==> src/rtl/cpu_pkg.sv <==
// Shared CPU definitions: default datapath width and sequencer state encodings.
package cpu_pkg;

    localparam int DATA_W = 10;

    // Encoding 2'd3 is unused; the sequencer treats it as a fault and returns to IDLE.
    typedef enum logic [1:0] {
        ST_IDLE  = 2'd0,
        ST_SHIFT = 2'd1,
        ST_DONE  = 2'd2
    } state_t;

endpackage

==> src/rtl/full_subtractor.sv <==
// One-bit full subtractor cell: diff = x - y - bin, with borrow-out.
module full_subtractor (
    output logic diff,
    output logic bout,
    input  logic x,
    input  logic y,
    input  logic bin
);

    // Borrow when y outranks x, or when x==y and a borrow is already pending.
    always_comb begin
        diff = x ^ y ^ bin;
        bout = (~x & y) | (~(x ^ y) & bin);
    end

endmodule

==> src/rtl/serial_subtractor.sv <==
// Bit-serial subtract unit: diff = a - b - bin, one bit per clock, LSB first.
// Accept edge -> WIDTH shift cycles -> one DONE cycle; the done pulse and the
// new result appear together on the edge that leaves DONE.
module serial_subtractor
    import cpu_pkg::*;
#(
    parameter int WIDTH = DATA_W
) (
    input  logic             clk,
    input  logic             rst_n,
    input  logic             start,
    input  logic [WIDTH-1:0] a,
    input  logic [WIDTH-1:0] b,
    input  logic             bin,
    output logic             ready,
    output logic             done,
    output logic [WIDTH-1:0] diff,
    output logic             bout,
    output logic             ovf,
    output logic             zero
);

    localparam int CNT_W = $clog2(WIDTH);
    localparam logic [CNT_W-1:0] LAST_BIT = CNT_W'(WIDTH - 1);

    state_t             state;
    state_t             state_next;
    logic [WIDTH-1:0]   a_sh;
    logic [WIDTH-1:0]   b_sh;
    logic [WIDTH-1:0]   res_sh;
    logic               borrow;
    logic [CNT_W-1:0]   count;
    logic               a_msb;
    logic               b_msb;
    logic               bit_d;
    logic               bit_b;
    logic               accept;

    assign ready  = (state == ST_IDLE);
    assign accept = ready & start;

    // Single cell reused every shift cycle on the current operand LSBs.
    full_subtractor u_cell (
        .diff (bit_d),
        .bout (bit_b),
        .x    (a_sh[0]),
        .y    (b_sh[0]),
        .bin  (borrow)
    );

    // State register.
    always_ff @(posedge clk or negedge rst_n) begin
        if (!rst_n) state <= ST_IDLE;
        else        state <= state_next;
    end

    // Next-state logic; any unused encoding falls back to IDLE.
    always_comb begin
        state_next = state;
        case (state)
            ST_IDLE:  if (start) state_next = ST_SHIFT;
            ST_SHIFT: if (count == LAST_BIT) state_next = ST_DONE;
            ST_DONE:  state_next = ST_IDLE;
            default:  state_next = ST_IDLE;
        endcase
    end

    // Operand capture on accept, then one bit per cycle while shifting.
    always_ff @(posedge clk or negedge rst_n) begin
        if (!rst_n) begin
            a_sh   <= '0;
            b_sh   <= '0;
            res_sh <= '0;
            borrow <= 1'b0;
            count  <= '0;
            a_msb  <= 1'b0;
            b_msb  <= 1'b0;
        end else if (accept) begin
            a_sh   <= a;
            b_sh   <= b;
            borrow <= bin;
            count  <= '0;
            a_msb  <= a[WIDTH-1];
            b_msb  <= b[WIDTH-1];
        end else if (state == ST_SHIFT) begin
            res_sh <= {bit_d, res_sh[WIDTH-1:1]};
            a_sh   <= a_sh >> 1;
            b_sh   <= b_sh >> 1;
            borrow <= bit_b;
            count  <= count + CNT_W'(1);
        end
    end

    // Result registers load only when leaving DONE; done pulses on that same edge.
    always_ff @(posedge clk or negedge rst_n) begin
        if (!rst_n) begin
            done <= 1'b0;
            diff <= '0;
            bout <= 1'b0;
            ovf  <= 1'b0;
            zero <= 1'b0;
        end else begin
            done <= (state == ST_DONE);
            if (state == ST_DONE) begin
                diff <= res_sh;
                bout <= borrow;
                ovf  <= (a_msb != b_msb) && (res_sh[WIDTH-1] != a_msb);
                zero <= (res_sh == '0);
            end
        end
    end

endmodule
==> config.mk <==
export PLATFORM = asap7
export DESIGN_NAME = serial_subtractor
export DESIGN_NICKNAME = d
export VERILOG_FILES = /design/src/rtl/cpu_pkg.sv /design/src/rtl/full_subtractor.sv /design/src/rtl/serial_subtractor.sv
export SDC_FILE = /design/constraint.sdc
export NUM_CORES = 1
export LEC_CHECK = 0
export ABC_AREA = 1
export BUFFER_PORTS_ARGS = -buffer_cell BUFx4_ASAP7_75t_R
export CAP_MARGIN = 20
export CORE_MARGIN = 2.5
export CORE_UTILIZATION = 58
export CORNER = BC
export CTS_BUF_LIST = BUFx2_ASAP7_75t_R BUFx4_ASAP7_75t_R BUFx8_ASAP7_75t_R
export DETAILED_ROUTE_END_ITERATION = 10
export GPL_ROUTABILITY_DRIVEN = 0
export PLACE_DENSITY = 0.83
export REMOVE_ABC_BUFFERS = 1
export SETUP_SLACK_MARGIN = 15.0
export SLEW_MARGIN = 20
export SYNTH_ARGS = -nofsm -noshare
export SYNTH_HDL_FRONTEND = slang
export SYNTH_SLANG_ARGS = --single-unit
==> constraint.sdc <==
# times in ps, capacitances in fF
create_clock -name clk -period 300 [get_ports clk]
set_clock_uncertainty 5 [all_clocks]
set_input_delay 75 -clock clk [delete_from_list [all_inputs] [get_ports clk]]
set_output_delay 75 -clock clk [all_outputs]
set_load 1 [all_outputs]
==> impl_metrics.csv, run 1 <==
group,metric,value,unit
pwr,switching_share,41.6,%
floorplan,start_util,61.6,%
synthesis,synth.most_common_cell,"DFFASRHQNx1",
synthesis,synth_area_leaders,"DFFASRHQNx1 (55%), OAI21x1 (9.9%), AOI22x1 (7.5%)",
sta,worst_hold_slack,33.7,ps
grt,grt-ovfl-total,0,
pwr,clkPwrFrac,10.4,%
outcome,status,"finished clean",
setup_path,worstSetupEndpointType,"primary output",
grt,grt_usage,4.64,%
floorplan,die_area,168,µm²
clocking,cts_made_buffers,5,
setup_path,reg2reg_from,"state[1]$_DFFE_PN0P_",
pwr,p_seq_share,45.8,%
sta,worstMarginPinSlew,106,ps
clocking,cts_max_level,2,
sta,hold_violations,0,
synthesis,netlist.area_leader.share,54.7,%
clocking,cts_setup_buffers,0,
pwr,pwr-share-comb,43.8,%
cells_and_area,ff_latch_area,20.1,µm²
clocking,clock_tree.buffer_depth,2,
cells_and_area,fillers,278,
setup_path,start_kind,"flop",
detailed_routing,dr.pass1.iters,2,
sta,tns,0,ps
setup_path,worstPathRequired,220,ps
synthesis,yosysWarnings,1,
detailed_routing,vias_per_cell,6.12,
clocking,cts_tree,"built",
floorplan,die_x,13.0,µm
place,dp_cells,369,
synthesis,synth_commonest_cells,"DFFASRHQNx1 (53), INVx1 (40), OAI21x1 (31)",
synthesis,ys_types,26,
floorplan,io_pins,39,
floorplan,die_y,13.0,µm
setup_path,startpoint,"state[1]$_DFFE_PN0P_",
cells_and_area,nets,345,
pwr,p_int,0.000634,W
setup_path,setup.worst_path.end,"ready",
place,post_dp_cell_area,43.5,µm²
cells_and_area,multi_input_area,13.3,µm²
clocking,clock-root-buffer,"BUFx2",
clocking,cts_resized,0,
cells_and_area,utilization,74.0,%
detailed_routing,drt_wl_total,619,µm
clocking,cts_sinks,53,
synthesis,ys.flop_type,"DFFASRHQNx1",
sta,finalSetupViolCount,0,
setup_path,crit_fanout,13,
floorplan,core_area,59.6,µm²
detailed_routing,drc,0,
grt,grt_pass1_wl,1020,µm
synthesis,syn-cell-area,36.7,µm²
clocking,clk_pin_slew,34,ps
setup_path,r2r-end,"res_sh[9]$_DFFE_PN0P_",
synthesis,syn_inst,231,
place,hpwl,475,µm
sta,fin_crit_sh,84.2,%
setup_path,crit_type,"flop to primary output",
detailed_routing,ant_nets,0,
sta,fmax,3.96,GHz
setup_path,ff2ff_path_depth,5,
pwr,leakage,18.8,nW
worst_hold_path,worstHoldPathType,"flop to flop",
cells_and_area,fin_cells,377,
clocking,insertion_delay,42,ps
sta,slew_viol_final,0,
pwr,p_switching,0.000451,W
setup_path,arrival,173,ps
flow_run,max-cap-violations,0,
pwr,power.density,24600,nW/µm²
pwr,ir_drop,0.00454,V
detailed_routing,drtIter0Drc,96,
cells_and_area,areaGrowthSynthToFinish,20.1,%
setup_path,r2r_slack,80,ps
place,portBuffers,38,
synthesis,yosysTopAreaCell,"DFFASRHQNx1",
cells_and_area,stdcell_area,44.1,µm²
detailed_routing,via_count,2308,
sta,period_minus_slack,253,ps
cells_and_area,diodes,0,
synthesis,synthArstFlopShare,100,%
synthesis,ys_ff_latch,53,
cells_and_area,drive_gt1_share,18.4,%
sta,rsz0062_at_grt,"no",
detailed_routing,wl_per_cell,1.64,µm
synthesis,synth-seq-area-share,54.7,%
grt,grt_pass1_vias,2127,
synthesis,syn_area_per_cell,0.159,µm²
floorplan,rows,28,
grt,grt_max_degree,54,
clocking,cts_hold_buf,0,
sta,max_slew_margin,66.8,%
[kinds of logic (layout without fill, tap and decap cells)]
group / count (synthesis) / after routing / synth area share (%)
buffers and inverters: 55 / 93 / 8.94
adders and majority gates: 1 / 1 / 0.556
AOI/OAI and AO/OA: 80 / 80 / 24.9
other: 1 / 53 / 0.119
and+or+nand+nor: 41 / 41 / 10.7
DFF: 53 / 53 / 54.7
[per-stage QoR]
step | worst slack (ps) | total power, W
finish | 47.5 | 0.00108
global route | 40.8 | 0.00113
CTS | 46.8 | 0.00109
detailed placement | 89.2 | 0.000982
global placement | 92.4 | 0.000971
floorplan | 84.3 | 0.000871
[how the worst min path moves through the flow]
stage | start | to | slack (ps) | cells past startpoint
after floorplan | a_sh[1]$_DFFE_PN0P_ | a_sh[1]$_DFFE_PN0P_ | 32 | 1
after global placement | a_sh[5]$_DFFE_PN0P_ | a_sh[5]$_DFFE_PN0P_ | 33 | 1
after detailed placement | a_sh[8]$_DFFE_PN0P_ | a_sh[8]$_DFFE_PN0P_ | 33 | 1
after CTS | a_sh[8]$_DFFE_PN0P_ | a_sh[8]$_DFFE_PN0P_ | 34 | 1
after global routing | rst_n | diff[5]$_DFFE_PN0P_ | 34 | 1
final | a_sh[8]$_DFFE_PN0P_ | a_sh[8]$_DFFE_PN0P_ | 34 | 1
[state kept, by name, summed over array words and instances, names as in the netlist]
register	cells
a_sh	10
b_sh	10
diff	10
res_sh	10
count	4
state	2
a_msb	1
b_msb	1
borrow	1
bout	1
done	1
ovf	1
zero	1
[per-layer routing]
metal	routed length, µm	track usage (%)	vias up
M1	-	-	870
M2	217	10.4	1265
M3	282	8.02	145
M4	73	2.07	28
M5	46	2.52	0
M6	0	0	0
M7	0	0	-
[worst max-delay path, stage by stage (launching register included)]
cell	delay [ps]
DFFASRHQNx1	78
AND2x2	32
BUFx4	20
[power groups by stage]
| stage | clock [W] | sequential, W | combinational [W] |
|---|---|---|---|
| finish | 0.000113 | 0.000497 | 0.000475 |
| floorplan | 0 | 0.000493 | 0.000378 |
| global placement | 0 | 0.000502 | 0.000469 |
| detailed placement | 0 | 0.000505 | 0.000477 |
| global route | 0.000121 | 0.000505 | 0.000501 |
| CTS | 0.000114 | 0.000496 | 0.000478 |
[cell usage in the layout (no fill, tap or decap)]
master | netlist | routed
AND2x2 | 2 | 2
AND3x1 | 5 | 5
AND4x1 | 1 | 1
AO21x1 | 27 | 27
AOI22x1 | 19 | 19
BUFx2 | 2 | 5
BUFx3 | 5 | 2
BUFx4 | 0 | 38
DFFASRHQNx1 | 53 | 53
FAx1 | 1 | 1
INVx1 | 40 | 40
INVx2 | 3 | 4
INVx3 | 0 | 2
INVx5 | 1 | 1
INVx6 | 1 | 1
NAND2x1 | 9 | 9
NAND2x2 | 1 | 1
NAND3x1 | 2 | 2
NOR2x1 | 18 | 18
NOR2x2 | 1 | 1
NOR3x1 | 1 | 1
OA21x2 | 1 | 1
OAI21x1 | 31 | 31
OAI22x1 | 2 | 2
OR2x2 | 1 | 1
TIEHIx1 | 1 | 53
[area by class of cell]
cell class	count	share of cell area, %
clock buffers	5	0.827
repair buffers	40	9.19
tie cells	53	5.26
inverters	45	4.86
well taps	56	3.70
flip-flops and latches	53	45.6
clock inverters	3	0.463
multi-input cells	122	30.1
(Power assumes the default switching activity.)
==> run 2, diff against run 1 <==
--- a/config.mk
+++ b/config.mk
@@ -9,12 +9,12 @@
 export BUFFER_PORTS_ARGS = -buffer_cell BUFx4_ASAP7_75t_R
 export CAP_MARGIN = 20
 export CORE_MARGIN = 2.5
-export CORE_UTILIZATION = 58
+export CORE_UTILIZATION = 54
 export CORNER = BC
 export CTS_BUF_LIST = BUFx2_ASAP7_75t_R BUFx4_ASAP7_75t_R BUFx8_ASAP7_75t_R
 export DETAILED_ROUTE_END_ITERATION = 10
 export GPL_ROUTABILITY_DRIVEN = 0
-export PLACE_DENSITY = 0.83
+export PLACE_DENSITY = 0.81
 export REMOVE_ABC_BUFFERS = 1
 export SETUP_SLACK_MARGIN = 15.0
 export SLEW_MARGIN = 20
==> constraint.sdc (replaced) <==
# times in ps, capacitances in fF
create_clock -name clk -period 230 [get_ports clk]
set_clock_uncertainty 5 [all_clocks]
set_input_delay 57.5 -clock clk [delete_from_list [all_inputs] [get_ports clk]]
set_output_delay 57.5 -clock clk [all_outputs]
set_load 1 [all_outputs]
==> run 2 against run 1 <==
  * Register-to-register slack got worse by 36 ps
  * Combinational power increased by 36%
  * Via count decreased by 0.78%
  * Global-route usage decreased by 0.24 points
  * Total power increased by 32%
  * Largest power group is now combinational logic
  * Highest routed layer unchanged
==> impl_metrics.csv, run 2 (synthesis gave the netlist of run 1 again) <==
group,metric,value,unit
outcome,status,"finished clean",
pwr,fin_total_pwr,0.00143,W
floorplan,die_y,13.2,µm
grt,grt-ovfl-total,0,
setup_path,path_delay_family,"flip-flops",
sta,worst_hold_slack,16.6,ps
detailed_routing,dr.pass1.iters,4,
setup_path,arrival,143,ps
detailed_routing,vias_per_cell,5.95,
detailed_routing,drt_wl_total,621,µm
sta,hold_violations,0,
setup_path,reg2reg_from,"state[1]$_DFFE_PN0P_",
detailed_routing,ant_nets,0,
setup_path,worstSetupEndpointType,"primary output",
detailed_routing,wl_per_cell,1.61,µm
cells_and_area,multi_input_area,13.3,µm²
sta,fmax,4.87,GHz
setup_path,crit_type,"flop to primary output",
sta,fin_crit_sh,89.3,%
pwr,ir_drop,0.00628,V
detailed_routing,via_count,2290,
detailed_routing,drc,0,
sta,rsz0062_at_grt,"no",
cells_and_area,diodes,0,
clocking,clock-root-buffer,"BUFx2",
floorplan,rows,29,
setup_path,start_kind,"flop",
setup_path,r2r_slack,44,ps
grt,grt_usage,4.40,%
clocking,clock_tree.buffer_depth,2,
sta,tns,0,ps
clocking,cts_made_buffers,5,
grt,grt_pass1_vias,2104,
clocking,cts_max_level,2,
sta,max_slew_margin,68.9,%
grt,grt_max_degree,54,
pwr,power.density,31900,nW/µm²
setup_path,slowest_stage,"DFFASRHQNx1",
setup_path,r2r-end,"res_sh[9]$_DFFE_PN0P_",
clocking,cts_resized,0,
floorplan,start_util,57.5,%
flow_run,max-cap-violations,0,
grt,m3_usage,8.14,%
floorplan,core_area,63.8,µm²
floorplan,die_area,175,µm²
cells_and_area,stdcell_area,44.8,µm²
setup_path,cp_cell_sequence,"AND2x2 -> BUFx4",
worst_hold_path,worstHoldPathType,"input pin to asynchronous set/reset pin",
clocking,insertion_delay,43,ps
pwr,leakage,19.8,nW
clocking,cts_sinks,53,
grt,use_m2,9.26,%
place,post_dp_cell_area,44.0,µm²
setup_path,cpPeakStageDelay,57,ps
sta,slew_viol_final,0,
sta,finalSetupViolCount,0,
setup_path,worstPathRequired,168,ps
clocking,clk_pin_slew,35,ps
cells_and_area,fillers,325,
place,portBuffers,38,
floorplan,die_x,13.2,µm
cells_and_area,nets,351,
cells_and_area,ff_latch_area,20.1,µm²
grt,grt_busiest_layer,"M2",
clocking,cts_hold_buf,0,
setup_path,cp.buffers_inverters,1,
grt,grt_pass1_wl,1030,µm
sta,period_minus_slack,205,ps
detailed_routing,drtIter0Drc,68,
cells_and_area,drive_gt1_share,19.9,%
grt,globalRoutem4Util,1.92,%
clocking,cts_tree,"built",
setup_path,ff2ff_path_depth,6,
place,hpwl,474,µm
sta,worstMarginPinSlew,99.4,ps
floorplan,io_pins,39,
cells_and_area,layout_common_cells,"DFFASRHQNx1 (53), TIEHIx1 (53), INVx1 (40)",
setup_path,crit_fanout,5,
cells_and_area,areaGrowthSynthToFinish,22.0,%
==> run 2: cell types whose count changed in the layout (fill, tap and decap cells not counted) <==
cell,change
BUFx6f,+2
BUFx3,+4
==> run 2: layout make-up <==
type / count / area share [%]
sequential: 53 / 44.9
multi-input combinational: 122 / 29.7
timing repair buffer: 46 / 10.5
tie: 53 / 5.18
inverter: 45 / 4.79
tap: 58 / 3.78
clock buffer: 5 / 0.814
clock inverter: 3 / 0.456
==> run 2: worst max-delay path by stage <==
stage / startpoint / end / slack (ps) / depth (start not counted)
finish: state[1]$_DFFE_PN0P_ / ready / 25 / 2
global route: state[1]$_DFFE_PN0P_ / ready / 20 / 2
CTS: state[1]$_DFFE_PN0P_ / ready / 18 / 2
detailed placement: state[0]$_DFFE_PN0P_ / res_sh[9]$_DFFE_PN0P_ / 46 / 4
global placement: start / count[2]$_DFFE_PN0P_ / 48 / 5
floorplan: state[1]$_DFFE_PN0P_ / count[3]$_DFFE_PN0P_ / 14 / 4
==> run 2: what timing repair did <==
item / CTS / global route
pin swaps: 0 / 0
setup buffers: 1 / 2
setup endpoints to repair: 1 / 1
==> run 2: report_power, final <==
| group | leakage (nW) | internal, W | total, W | switching, W |
|---|---|---|---|---|
| Clock | 0.348 | 0.0000366 | 0.000146 | 0.000109 |
| Sequential | 5.96 | 0.000515 | 0.000636 | 0.000121 |
| Combinational | 13.5 | 0.000286 | 0.000646 | 0.000360 |
| Total | 19.8 | 0.000838 | 0.00143 | 0.000590 |
==> run 2: metal layers <==
metal,up-vias,routed length [µm]
M1,882,-
M2,1261,226
M3,120,294
M4,27,55
M5,0,44
M6,0,0
M7,-,0
==> run 2: through the flow <==
| step | instances | util [%] | setup slack [ps] |
|---|---|---|---|
| after floorplan | 273 | - | 14.3 |
| after global placement | 374 | 68.9 | 47.9 |
| after detailed placement | 374 | 68.9 | 46.3 |
| after CTS | 383 | 69.9 | 18.4 |
| after global routing | 385 | 70.2 | 19.6 |
| final | 385 | 70.2 | 24.6 |
==> run 2: worst reg2reg max path: stages (launching register included) <==
cell and delay, ps:
DFFASRHQNx1 57, BUFx3 20, INVx2 10, NOR2x2 27
BUFx6f 32, NOR2x1 11, AO21x1 12
==> run 3, diff against run 2 <==
==> constraint.sdc (replaced) <==
# times in ps, capacitances in fF
create_clock -name clk -period 175 [get_ports clk]
set_clock_uncertainty 5 [all_clocks]
set_input_delay 43.75 -clock clk [delete_from_list [all_inputs] [get_ports clk]]
set_output_delay 43.75 -clock clk [all_outputs]
set_load 1 [all_outputs]
==> run 3 against run 2 <==
  * The flow now finishes with violations (setup timing)
  * Design area is 7.9% higher
  * Sequential power rose by 31%
  * Count of clock-buffer cells in the layout is the same
  * Hold slack worse by 15 ps
  * Flip-flop and latch count did not move
  * Register-to-register slack lost 42 ps
  * Total power is 44% higher
  * Core utilization increased by 5.6 points
  * Critical path depth increased by 1
  * Critical endpoint unchanged
  * Largest cell class unchanged
  * Highest routed layer unchanged
==> impl_metrics.csv, run 3 (synthesis gave the netlist of run 1 again) <==
group,metric,value,unit
outcome,status,"finished, violations left",
outcome,violations,"setup timing",
sta,slew_viol_final,0,
grt,grt-ovfl-total,0,
detailed_routing,drt_wl_total,690,µm
floorplan,die_area,175,µm²
setup_path,arrival,132,ps
worst_hold_path,worstHoldPathType,"input pin to asynchronous set/reset pin",
sta,finalSetupViolCount,1,
pwr,ir_drop,0.00885,V
sta,period_minus_slack,181,ps
place,portBuffers,38,
floorplan,io_pins,39,
clocking,insertion_delay,43,ps
clocking,clock_tree.buffer_depth,2,
pwr,power.density,42500,nW/µm²
setup_path,cp_cell_sequence,"BUFx6f -> AND2x4 -> BUFx6f",
clocking,cts_sinks,53,
floorplan,start_util,57.5,%
detailed_routing,dr.pass1.iters,2,
clocking,clk_pin_slew,35,ps
setup_path,slowest_stage,"DFFASRHQNx1",
cells_and_area,diodes,0,
cells_and_area,drive_gt1_share,26.3,%
clocking,cts_max_level,2,
floorplan,die_y,13.2,µm
setup_path,crit_fanout,2,
detailed_routing,wl_per_cell,1.68,µm
setup_path,r2r-end,"count[3]$_DFFE_PN0P_",
setup_path,crit_top_cell,"BUFx6f",
sta,fmax,5.53,GHz
clocking,clock-root-buffer,"BUFx2",
cells_and_area,ff_latch_area,20.1,µm²
grt,grt_usage,4.72,%
cells_and_area,utilization,75.7,%
detailed_routing,via_count,2428,
grt,grt_pass1_vias,2326,
sta,hold_violations,0,
setup_path,cpPeakStageDelay,48,ps
cells_and_area,fillers,310,
floorplan,core_area,63.8,µm²
setup_path,cp.buffers_inverters,2,
flow_run,max-cap-violations,0,
floorplan,rows,29,
sta,fin_crit_sh,103,%
place,hpwl,479,µm
detailed_routing,ant_nets,0,
sta,worst_slack,-5.77,ps
clocking,cts_tree,"built",
setup_path,worstPathRequired,126,ps
detailed_routing,vias_per_cell,5.91,
cells_and_area,areaGrowthSynthToFinish,31.7,%
grt,grt_pass1_wl,1110,µm
sta,rsz0062_at_grt,"yes",
clocking,cts_made_buffers,5,
cells_and_area,multi_input_area,13.5,µm²
setup_path,ff2ff_path_depth,7,
cells_and_area,nets,377,
setup_path,r2r_slack,2,ps
detailed_routing,drc,0,
cells_and_area,layout_common_cells,"DFFASRHQNx1 (53), TIEHIx1 (53), INVx1 (40)",
sta,worstMarginPinSlew,114,ps
setup_path,path_delay_family,"flip-flops",
place,pre_cts_slack,17.8,ps
grt,grt_max_degree,54,
setup_path,worstSetupEndpointType,"primary output",
pwr,leakage,24.4,nW
floorplan,die_x,13.2,µm
setup_path,crit_type,"flop to primary output",
setup_path,start_kind,"flop",
detailed_routing,drtIter0Drc,71,
setup_path,reg2reg_from,"state[0]$_DFFE_PN0P_",
clocking,cts_hold_buf,0,
sta,max_slew_margin,64.5,%
==> run 3: cell types whose count changed in the layout (fill, tap and decap cells not counted), moves of 3 or more <==
cell / delta
BUFx3: +15
INVx4: +3
BUFx4: -15
BUFx6f: +9
BUFx4f: +14
==> run 3: worst max-delay path by stage <==
stage | from | endpoint | slack, ps | depth (start not counted)
floorplan | state[1]$_DFFE_PN0P_ | count[3]$_DFFE_PN0P_ | -41 | 4
global placement | start | count[2]$_DFFE_PN0P_ | 18 | 5
detailed placement | state[1]$_DFFE_PN0P_ | diff[8]$_DFFE_PN0P_ | 18 | 5
CTS | state[0]$_DFFE_PN0P_ | ready | -6 | 3
global route | state[0]$_DFFE_PN0P_ | ready | -11 | 3
finish | state[0]$_DFFE_PN0P_ | ready | -6 | 3
==> run 3: worst register-to-register path, stage delays in order (launching register included) <==
cell and delay [ps]:
DFFASRHQNx1 48, BUFx6f 16, BUFx3 20, AND3x4 24, BUFx10 19, INVx3 12, NAND2x1 9, NOR2x1 8
==> run 3: power breakdown <==
group	switching, W	total (W)	internal [W]
Clock	0.000147	0.000194	0.0000475
Sequential	0.000156	0.000833	0.000677
Combinational	0.000524	0.00103	0.000504
==> run 3: routing by layer <==
metal  track usage, %  routed length [µm]  vias to the layer above
M3               9.05                 332                      113
M2               9.78                 251                     1353
M4               1.83                  56                       28
M7                  0                   0                        -
M1                  -                   -                      934
M5               2.50                  49                        0
M6                  0                   0                        0
==> run 3: cell type report <==
| type | count | area share [%] |
|---|---|---|
| multi-input cells | 122 | 28.0 |
| clock buffers | 5 | 0.754 |
| repair buffers | 71 | 16.3 |
| inverters | 45 | 4.52 |
| clock inverters | 3 | 0.422 |
| well taps | 58 | 3.50 |
| repair inverters | 1 | 0.181 |
| flip-flops and latches | 53 | 41.6 |
| tie cells | 53 | 4.79 |
==> run 3: repair_timing <==
action / in CTS / in global routing
pin swaps: 3 / 1
setup buffers: 13 / 9
gates resized for setup: 32 / 9
setup endpoints to repair: 42 / 63
gates cloned: 3 / 2
==> run 3: per-stage QoR <==
stage                     instance area (µm²)  hold WS (ps)  power [W]  std cells  TNS, ps
after global placement                   44.2          32.7    0.00169        376        0
after floorplan                          37.8          21.8    0.00149        273     -738
after CTS                                47.2          7.30    0.00202        400    -6.38
after global routing                     48.3          1.81    0.00214        411    -13.9
final                                    48.3          1.66    0.00206        411    -5.77
after detailed placement                 44.2          33.0    0.00171        376        0
